`config.mk`:
```
export PLATFORM = asap7
export DESIGN_NAME = ps2_host_tx
export DESIGN_NICKNAME = d
export VERILOG_FILES = /design/src/rtl/ps2_host_tx.sv
export SDC_FILE = /design/constraint.sdc
export NUM_CORES = 1
export LEC_CHECK = 0
export BUFFER_PORTS_ARGS = -buffer_cell BUFx3_ASAP7_75t_R
export CAP_MARGIN = 40
export CORE_UTILIZATION = 54
export CORNER = WC
export DETAILED_ROUTE_END_ITERATION = 10
export PLACE_DENSITY = 0.74
export SLEW_MARGIN = 30
export SYNTH_ARGS = -nofsm -noshare
export SYNTH_HDL_FRONTEND = slang
export SYNTH_SLANG_ARGS = --single-unit
```
`constraint.sdc`:
```
# times in ps, capacitances in fF
create_clock -name clk -period 400 [get_ports clk]
set_input_delay 120 -clock clk [delete_from_list [all_inputs] [get_ports clk]]
set_output_delay 120 -clock clk [all_outputs]
set_load 0.5 [all_outputs]
```
`src/rtl/ps2_host_tx.sv`:
```
// ps2_host_tx: host-to-device PS/2 transmitter driving open-drain clock/data pull-downs.
// Defining PS2_HOST_TX_TIMEOUT_EN adds a watchdog that aborts a stalled transfer with err.
module ps2_host_tx #(
   parameter int INHIBIT_CYCLES = 5000,
   parameter int TIMEOUT_CYCLES = 750000
) (
   input  logic       clk,
   input  logic       rst,
   input  logic [7:0] tx_data,
   input  logic       tx_valid,
   output logic       tx_ready,
   output logic       busy,
   output logic       done,
   output logic       err,
   input  logic       ps2_clk_i,
   input  logic       ps2_data_i,
   output logic       ps2_clk_oe,
   output logic       ps2_data_oe
);
   localparam int IW = $clog2(INHIBIT_CYCLES + 1);
   typedef enum logic [2:0] {IDLE, INHIBIT, START, SHIFT, ACK, WAIT_IDLE} state_e;
   state_e        state_q;
   logic [1:0]    clk_sync_q, data_sync_q;
   logic          clk_prev_q;
   logic [IW-1:0] inh_q;
   logic [3:0]    bit_q;
   logic [7:0]    byte_q;
   logic          par_q, ack_q, clk_oe_q, data_oe_q, done_q, err_q;
   logic          fe, line_idle, to_hit;
   assign fe          = clk_prev_q & ~clk_sync_q[1];
   assign line_idle   = clk_sync_q[1] & data_sync_q[1];
   assign tx_ready    = state_q == IDLE;
   assign busy        = ~tx_ready;
   assign done        = done_q;
   assign err         = err_q;
   assign ps2_clk_oe  = clk_oe_q;
   assign ps2_data_oe = data_oe_q;
`ifdef PS2_HOST_TX_TIMEOUT_EN
   localparam int TW = $clog2(TIMEOUT_CYCLES + 1);
   logic [TW-1:0] wd_q;
   always_ff @(posedge clk or negedge rst) begin
      if (!rst) wd_q <= '0;
      else wd_q <= (state_q == IDLE || state_q == INHIBIT) ? '0 : wd_q + 1'b1;
   end
   assign to_hit = (state_q == SHIFT || state_q == ACK || state_q == WAIT_IDLE) &&
                   wd_q == TW'(TIMEOUT_CYCLES - 1);
`else
   // watchdog compiled out: never fires
   assign to_hit = TIMEOUT_CYCLES < 0;
`endif
   always_ff @(posedge clk or negedge rst) begin
      if (!rst) begin
         state_q     <= IDLE;
         clk_sync_q  <= 2'b11;
         data_sync_q <= 2'b11;
         clk_prev_q  <= 1'b1;
         inh_q       <= '0;
         bit_q       <= '0;
         byte_q      <= '0;
         par_q       <= 1'b0;
         ack_q       <= 1'b0;
         clk_oe_q    <= 1'b0;
         data_oe_q   <= 1'b0;
         done_q      <= 1'b0;
         err_q       <= 1'b0;
      end else begin
         clk_sync_q  <= {clk_sync_q[0], ps2_clk_i};
         data_sync_q <= {data_sync_q[0], ps2_data_i};
         clk_prev_q  <= clk_sync_q[1];
         done_q      <= 1'b0;
         err_q       <= 1'b0;
         if (to_hit) begin
            state_q   <= IDLE;
            clk_oe_q  <= 1'b0;
            data_oe_q <= 1'b0;
            err_q     <= 1'b1;
         end else begin
            case (state_q)
               IDLE: if (tx_valid) begin
                  byte_q   <= tx_data;
                  par_q    <= ~^tx_data;
                  inh_q    <= '0;
                  clk_oe_q <= 1'b1;
                  state_q  <= INHIBIT;
               end
               INHIBIT: begin
                  inh_q <= inh_q + 1'b1;
                  if (inh_q == IW'(INHIBIT_CYCLES - 1)) begin
                     data_oe_q <= 1'b1;
                     state_q   <= START;
                  end
               end
               START: begin
                  clk_oe_q <= 1'b0;
                  bit_q    <= '0;
                  state_q  <= SHIFT;
               end
               // counts 0-7 data, 8 parity, 9 releases data for the stop bit
               SHIFT: if (fe) begin
                  bit_q     <= bit_q + 1'b1;
                  data_oe_q <= bit_q[3] ? (~bit_q[0] & ~par_q) : ~byte_q[bit_q[2:0]];
                  if (bit_q == 4'd9) state_q <= ACK;
               end
               ACK: if (fe) begin
                  ack_q   <= ~data_sync_q[1];
                  state_q <= WAIT_IDLE;
               end
               WAIT_IDLE: if (line_idle) begin
                  done_q  <= ack_q;
                  err_q   <= ~ack_q;
                  state_q <= IDLE;
               end
               default: state_q <= IDLE;
            endcase
         end
      end
   end
endmodule

```
==> results_dict.tcl, run 1 <==
set metrics [dict create \
    required_ps 280 \
    ys_seq_area_share_pct 47.3 \
    worst_slew_pin_slew_ps 149 \
    fin_crit_sh_pct 106 \
    n_fill_cell 310 \
    postSynthCellCount 221 \
    ir_drop_mv 1.79 \
    setup_viol 3 \
    fp.dieW_um 9.61 \
    finalClockSkew_ps 9.25 \
    hold_path_class "in2reg" \
    r2r_end "inh_q[12]" \
    worstPathArrival_ps 302 \
    max_cap_viol_count 0 \
    drt_iter0_markers 61 \
    postLayoutCellArea_um2 39.1 \
    cp-start-kind "flop" \
    start_util_pct 56.7 \
    diodes 0 \
    end_kind "primary output" \
    setup_slack_ps -22.2 \
    num_rows 27 \
    grt_first_pass_wirelength_um 930 \
    clk_pin_slew_ps 56 \
    whs_path_depth 1 \
    grt_max_degree 33 \
    final_cell_mix "DFFASRHQNx1, TIEHIx1, BUFx2" \
    finalPower_mw 0.218 \
    slowest_delay_ps 107 \
    port_buffers 18 \
    remaining_drc_errors 0 \
    routabilityCongestion 0.544 \
    fp.coreArea_um2 55.1 \
    ant_nets 0 \
    firstDrtPassIters 3 \
    dieArea_um2 92.4 \
    maxSlewHeadroom_pct 53.5 \
    p_per_area_nw_per_um2 5580 \
    routed_via_density 6.18 \
    finalHoldViolations 0 \
    layout.nets 323 \
    ioPinCount 19 \
    cts_root_buf "BUFx2" \
    min_from "ps2_clk_i" \
    synth_area_um2 31.3 \
    rsz0062_at_grt "true" \
    cts_buffer_depth 2 \
    area_growth_pct 25.2 \
    fmax_mhz 2370 \
    synthFlopType "DFFASRHQNx1" \
    vias 2249 \
    ff2ff_setup_slack_ps -5 \
    syn_avg_cell_area_um2 0.142 \
    final_core_util_pct 71.0 \
    ys.warnings.count 1 \
    worst-setup-path-type "reg2out" \
    outcome "finished, violations left" \
    overflow 0 \
    failed_checks "setup timing" \
    grt_pass1_vias 2172 \
    reg2reg_from "inh_q[1]" \
    routed_wl_um 541 \
    p_leak_nw 426 \
    whs_endpoint "clk_sync_q[0]" \
    numCtsBuffers 5 \
    period_minus_slack_ps 422 \
    grt_usage_pct 8.00 \
    die_h_um 9.61 \
    cts_tree "done" \
    h-tree-depth 2 \
    place_hpwl_um 415 \
    layout-drive-gt1-share_pct 31.9 \
    path_cells "BUFx3, AND3x4, INVx2, BUFx3" \
    async_flop_share_pct 100 \
    reg2reg_depth 5 \
    path_max_fanout 3 \
    synth_cell_types 27 \
    wl_per_cell_um 1.49 \
    worstSkewPairLatency_ps 80 \
    critPathSlowestCell "DFFASRHQNx1" \
    place_area_um2 37.6 \
    hold_ws_ps 27.9 \
    cts.sinks 39 \
    synth-seq-cells 39 \
    maxSlewViolCount 0 \
    crit_top_cell "BUFx3" \
]
==> through the flow <==
step	TNS (ps)	setup WS [ps]	std cells
floorplan	-146	-45.0	259
global route	-80.4	-30.8	364
CTS	-41.6	-22.2	361
finish	-44.9	-22.2	364
detailed placement	-3.59	-3.59	349
global placement	0	0.385	349
==> repair_timing <==
item / 4_1_cts / 5_1_grt
setup buffers: 5 / 3
endpoints found under the setup margin: 4 / 7
pin swaps: 4 / 2
hold buffers: 0 / 0
resized for setup: 5 / 4
==> critical path: cells and delay by family, from the launching register on <==
| kind | cells | cell delay, ps |
|---|---|---|
| buf+inv | 3 | 71 |
| flops | 1 | 107 |
| simple gates | 1 | 44 |
==> how the worst max path moves through the flow <==
stage / start / cells after the start / end
2_1_floorplan: inh_q[0] / 5 / inh_q[12]
3_5_place_dp: inh_q[0] / 5 / inh_q[8]
3_3_place_gp: inh_q[0] / 5 / inh_q[8]
6_report: state_q[2] / 4 / busy
5_1_grt: state_q[2] / 4 / busy
4_1_cts: state_q[1] / 4 / busy
==> where the power goes <==
part | internal, mW | switching, mW
Clock | 0.0196 | 0.0292
Sequential | 0.0884 | 0.0112
Combinational | 0.0400 | 0.0295
Total | 0.148 | 0.0699
==> final cells by class <==
type	instances	area [µm²]	share of cell area, %
Tap cell	54	1.57	4.02
Multi-Input combinational cell	144	14.6	37.3
Clock buffer	6	0.569	1.45
Clock inverter	1	0.102	0.261
Sequential cell	39	14.8	37.8
Tie cell	39	1.71	4.36
Inverter	25	1.11	2.83
Timing Repair Buffer	56	4.71	12.0
==> sequential cells by signal, summed over array words and instances, names as in the netlist <==
register / flops
ack_q: 1
bit_q: 4
byte_q: 8
clk_prev_q: 1
clk_sync_q: 2
data_sync_q: 2
done: 1
err: 1
inh_q: 13
par_q: 1
ps2_clk_oe: 1
ps2_data_oe: 1
state_q: 3
==> metal layers <==
layer	part of all wire [%]	vias up	wire (µm)	track usage, %
M1	-	895	-	-
M2	39	1209	210	18.5
M3	49	128	265	15.8
M4	9.6	17	52	2.60
M5	2.2	0	12	2.14
M6	0	0	0	0
M7	0	-	0	0
==> cell usage after synthesis, drive strengths merged, types with 7 or more instances <==
cell type / n / area share [%]
AND2: 7 / 2.0
NAND2: 13 / 3.6
OA21: 8 / 2.6
INV: 25 / 3.5
XNOR2: 7 / 3.6
NOR2: 15 / 4.2
OR4: 8 / 2.8
BUF: 12 / 2.8
AND3: 11 / 3.1
OR3: 14 / 3.9
OAI21: 13 / 4.8
DFFASRHQN: 39 / 47
AO21: 26 / 7.3
==> logic make-up after synthesis <==
family          after synthesis  synth area share [%]
simple gates                 78                  22.9
compound gates               59                  19.8
flops                        39                  47.3
buf+inv                      37                  6.29
xor+xnor                      7                  3.59
other cells                   1                 0.140
(Power assumes the default switching activity.)
==> run 2: changes to the inputs <==
- ABC_CLOCK_PERIOD_IN_PS: unset -> 400
- MAX_ROUTING_LAYER: unset -> M5
==> run 2 against run 1 <==
The flow still finishes with violations (setup timing). Via count rose by 0.76%. Final cell count rose by 0.27%. Worst hold slack lost 0.64 ps. Clock skew down 0.62 ps. Die area stayed put. Global-route usage up 2.4 points. Clock power shrank 11%. Register-to-register slack worse by 2 ps. Design area hardly changed. Largest cell class unchanged.
==> results_dict.tcl, run 2 (synthesized netlist as in run 1, its figures left out) <==
set metrics [dict create \
    grt_first_pass_wirelength_um 931 \
    path_max_fanout 3 \
    drt_iter0_markers 53 \
    wl_per_cell_um 1.49 \
    critPathSlowestCell "DFFASRHQNx1" \
    postLayoutCellArea_um2 39.2 \
    largest_register_ffs 13 \
    routed_wl_um 545 \
    fin_setup_tns_ps -49.4 \
    top_regs "inh_q: 13 flops, byte_q: 8 flops, bit_q: 4 flops" \
    failed_checks "setup timing" \
    rsz0062_at_grt "true" \
    whs_path_depth 1 \
    p_per_area_nw_per_um2 5370 \
    p_leak_nw 431 \
    cp-start-kind "flop" \
    h-tree-depth 2 \
    reg2reg_from "inh_q[2]" \
    layout-drive-gt1-share_pct 32.5 \
    start_util_pct 56.7 \
    firstDrtPassIters 2 \
    die_h_um 9.61 \
    end_kind "primary output" \
    switching_share_pct 33.1 \
    r2r_end "inh_q[12]" \
    regMostFlops "inh_q" \
    cp_top_family "flip-flops" \
    worstPathArrival_ps 302 \
    grt_max_degree 33 \
    final_cell_mix "DFFASRHQNx1, TIEHIx1, BUFx2" \
    p_switching_mw 0.0697 \
    finalClockSkew_ps 8.63 \
    place_area_um2 37.6 \
    hold_path_class "in2reg" \
    cts.sinks 39 \
    hold_ws_ps 27.2 \
    ctsHoldBuffers 0 \
    slowest_delay_ps 106 \
    fp.coreArea_um2 55.1 \
    cts_tree "done" \
    pre_cts_ws_ps -4.26 \
    setup_slack_ps -21.7 \
    overflow 0 \
    n_fill_cell 317 \
    cp_num_buf_inv 3 \
    place_hpwl_um 416 \
    clock_power_share_pct 20.6 \
    num_rows 27 \
    cts_buffer_depth 2 \
    fp.dieW_um 9.61 \
    ioPinCount 19 \
    worstSkewPairLatency_ps 81 \
    area_growth_pct 25.2 \
    min_from "ps2_clk_i" \
    dieArea_um2 92.4 \
    seqCellArea_um2 14.8 \
    diodes 0 \
    max_cap_viol_count 0 \
    port_buffers 18 \
    cts_root_buf "BUFx2" \
    finalHoldViolations 0 \
    required_ps 280 \
    grt_usage_pct 10.4 \
    reg2reg_depth 5 \
    clk_pin_slew_ps 55 \
    worst-setup-path-type "reg2out" \
    layout.nets 323 \
    outcome "finished, violations left" \
    ant_nets 0 \
    setup_viol 5 \
    ir_drop_mv 1.59 \
    power_frac_comb_pct 32.0 \
    vias 2266 \
    power_frac_seq_pct 47.4 \
    remaining_drc_errors 0 \
    numCtsBuffers 5 \
    period_minus_slack_ps 422 \
    routed_via_density 6.21 \
    fin_crit_sh_pct 105 \
    worst_slew_pin_slew_ps 154 \
    crit_top_cell "BUFx3" \
    maxSlewViolCount 0 \
    multiInputGateArea_um2 14.6 \
    routabilityCongestion 0.590 \
    p_int_mw 0.140 \
    final_core_util_pct 71.1 \
    grt_pass1_vias 2175 \
    path_cells "BUFx3, AND3x4, INVx2, BUFx3" \
    maxSlewHeadroom_pct 51.8 \
    whs_endpoint "clk_sync_q[0]" \
    ff2ff_setup_slack_ps -7 \
    fmax_mhz 2370 \
]
run 2: cell types whose count changed in the layout (fill, tap and decap cells not counted):
cell	previous run	this run
BUFx3	23	24
INVx5	1	0
AND3x1	10	9
BUFx2	34	33
BUFx10	1	0
AND3x2	0	1
INVx3	0	2
BUFx6f	4	5
run 2: timing repair:
item / in CTS / in global routing
pin swaps: 5 / 2
setup buffers: 5 / 3
gates resized for setup: 6 / 4
hold endpoints to repair: 0 / 0
endpoints found under the setup margin: 5 / 13
run 2: final cells by class:
type                    count  area share, %
clock buffers               6           1.12
clock inverters             2          0.372
inverters                  25           2.83
multi-input cells         144           37.3
flip-flops and latches     39           37.8
well taps                  54           4.02
tie cells                  39           4.36
repair buffers             56           12.2
run 2: power groups by stage:
stage          Clock (mW)  Combinational (mW)  Sequential, mW
3_3_place_gp            0              0.0643           0.102
3_5_place_dp            0              0.0651           0.102
5_1_grt            0.0462              0.0712           0.100
6_report           0.0433              0.0673          0.0996
2_1_floorplan           0              0.0435           0.105
4_1_cts            0.0442              0.0659          0.0994
run 2: stage by stage:
step | cells | power (mW)
floorplan | 259 | 0.149
global placement | 349 | 0.166
detailed placement | 349 | 0.167
CTS | 362 | 0.210
global route | 365 | 0.218
finish | 365 | 0.210
run 2: worst max path at each step:
| stage | startpoint | end | slack [ps] | depth (start not counted) |
|---|---|---|---|---|
| floorplan | inh_q[0] | inh_q[12] | -45 | 5 |
| finish | state_q[2] | busy | -22 | 4 |
| global placement | inh_q[0] | inh_q[8] | 0.3 | 5 |
| CTS | state_q[2] | busy | -26 | 4 |
| global route | state_q[1] | busy | -31 | 4 |
| detailed placement | inh_q[0] | inh_q[8] | -4 | 5 |
run 2: routing by layer:
layer	routed length, µm	part of all wire [%]	GRT usage, %
M2	219	40	19.2
M3	266	49	15.7
M5	13	2.4	2.24
M6	0	0	-
M4	46	8.4	2.01
M7	0	0	-
==> run 3: changes to the inputs <==
- ABC_CLOCK_PERIOD_IN_PS: 400 -> 468
- CORE_UTILIZATION: 54 -> 60
- PLACE_DENSITY: 0.74 -> 0.78
- clock period: 400 -> 468 ps (I/O delays scaled with it)
==> run 3 against run 2 <==
The flow now finishes without violations. Worst hold slack improved by 20 ps. Design area decreased by 5.2%. Clock power up 1%. Global-route usage down 0.22 points. Final cell count shrank 7.1%. Largest power group unchanged.
==> results_dict.tcl, run 3 (synthesized netlist as in run 1, its figures left out) <==
set metrics [dict create \
    outcome "finished clean" \
    setup_viol 0 \
    fin_crit_sh_pct 97.4 \
    worst-setup-path-type "reg2out" \
    cts_tree "done" \
    grt_pass1_vias 1970 \
    routed_wl_um 515 \
    postLayoutCellArea_um2 37.1 \
    placed_cells 328 \
    hold_ws_ps 47.4 \
    period_minus_slack_ps 456 \
    route.m3.wl_um 249 \
    area_growth_pct 18.7 \
    required_ps 328 \
    wl_per_cell_um 1.52 \
    routed_via_density 6.41 \
    diodes 0 \
    stdcell_count 339 \
    hold_path_class "in2reg" \
    whs_path_depth 1 \
    cp_num_buf_inv 3 \
    start_util_pct 62.0 \
    r2r_end "inh_q[12]" \
    path_cells "BUFx6f, AND3x4, INVx2, BUFx3" \
    ant_nets 0 \
    p_leak_nw 375 \
    numCtsBuffers 5 \
    cts_buffer_depth 2 \
    worstSkewPairLatency_ps 82 \
    finalPower_mw 0.184 \
    grt_usage_pct 10.2 \
    cp_top_family "flip-flops" \
    ir_drop_mv 1.57 \
    ff2ff_setup_slack_ps 29 \
    drt_iter0_markers 19 \
    vias 2172 \
    finalClockSkew_ps 9.29 \
    largest_register_ffs 13 \
    layout-drive-gt1-share_pct 26.8 \
    routabilityCongestion 0.599 \
    cts_root_buf "BUFx2" \
    critPathSlowestCell "DFFASRHQNx1" \
    clk_pin_slew_ps 61 \
    p_per_area_nw_per_um2 4950 \
    regMostFlops "inh_q" \
    path_max_fanout 10 \
    fp.coreArea_um2 50.4 \
    grt_max_degree 40 \
    reg2reg_depth 5 \
    final_cell_mix "DFFASRHQNx1, TIEHIx1, AO21x1" \
    maxSlewViolCount 0 \
    maxSlewHeadroom_pct 43.3 \
    drt-m2-wl_um 210 \
    fin_setup_tns_ps 0 \
    place_area_um2 36.0 \
    dieArea_um2 85.0 \
    end_kind "primary output" \
    fp.dieW_um 9.22 \
    top_regs "inh_q: 13 flops, byte_q: 8 flops, bit_q: 4 flops" \
    worstPathArrival_ps 315 \
    whs_endpoint "clk_sync_q[0]" \
    worst_slew_pin_slew_ps 182 \
    grt_first_pass_wirelength_um 883 \
    reg2reg_from "inh_q[2]" \
    slowest_delay_ps 112 \
    h-tree-depth 2 \
    remaining_drc_errors 0 \
    min_from "ps2_clk_i" \
    ioPinCount 19 \
    firstDrtPassIters 2 \
    cp-start-kind "flop" \
    place_hpwl_um 377 \
    cts.sinks 39 \
    rsz0062_at_grt "false" \
    ctsHoldBuffers 0 \
    overflow 0 \
    port_buffers 18 \
    finalHoldViolations 0 \
    num_rows 26 \
    fmax_mhz 2190 \
    layout.nets 299 \
    die_h_um 9.22 \
    wl_m4_um 46 \
    max_cap_viol_count 0 \
]
## run 3: changes by cell type in the layout (fill, tap and decap cells not counted), sizes merged
cell  previous run  this run
BUF             62        38
## run 3: layout make-up
type	count	area [µm²]
tie cells	39	1.71
clock inverters	2	0.175
flip-flops and latches	39	14.8
fillers	275	13.3
inverters	25	1.11
multi-input cells	144	14.6
clock buffers	6	0.569
well taps	52	1.52
repair buffers	32	2.67
## run 3: how the worst max path moves through the flow
stage	slack (ps)	from	depth (start not counted)	endpoint
4_1_cts	0.6	state_q[1]	4	busy
6_report	12	state_q[1]	4	busy
3_3_place_gp	42	inh_q[2]	5	inh_q[12]
3_5_place_dp	38	inh_q[2]	5	inh_q[12]
2_1_floorplan	21	inh_q[0]	5	inh_q[12]
5_1_grt	1	state_q[1]	4	busy
## run 3: power breakdown
group,switching (mW),internal [mW]
Clock,0.0265,0.0174
Combinational,0.0242,0.0295
Sequential,0.0101,0.0756
Total,0.0608,0.123
## run 3: metrics by stage
| stage | setup slack [ps] | util (%) |
|---|---|---|
| 2_1_floorplan | 20.9 | - |
| 4_1_cts | 0.570 | 73.1 |
| 5_1_grt | 1.50 | 73.7 |
| 6_report | 12.2 | 73.7 |
| 3_5_place_dp | 38.2 | 71.3 |
| 3_3_place_gp | 41.7 | 71.3 |
## run 3: what timing repair did
| item | CTS | global route |
|---|---|---|
| setup buffers | 2 | 1 |
| gates resized for setup | 2 | 4 |
| cloned | 0 | 0 |
| setup endpoints to repair | 2 | 2 |
## run 3: routing by layer
metal  part of all wire, %  vias to the layer above  global-route usage (%)
M1                       -                      848                       -
M2                      41                     1186                    19.7
M3                      48                      127                    15.0
M4                     8.9                       11                    2.04
M5                     1.6                        0                    1.64
M6                       0                        0                       -
M7                       0                        -                       -
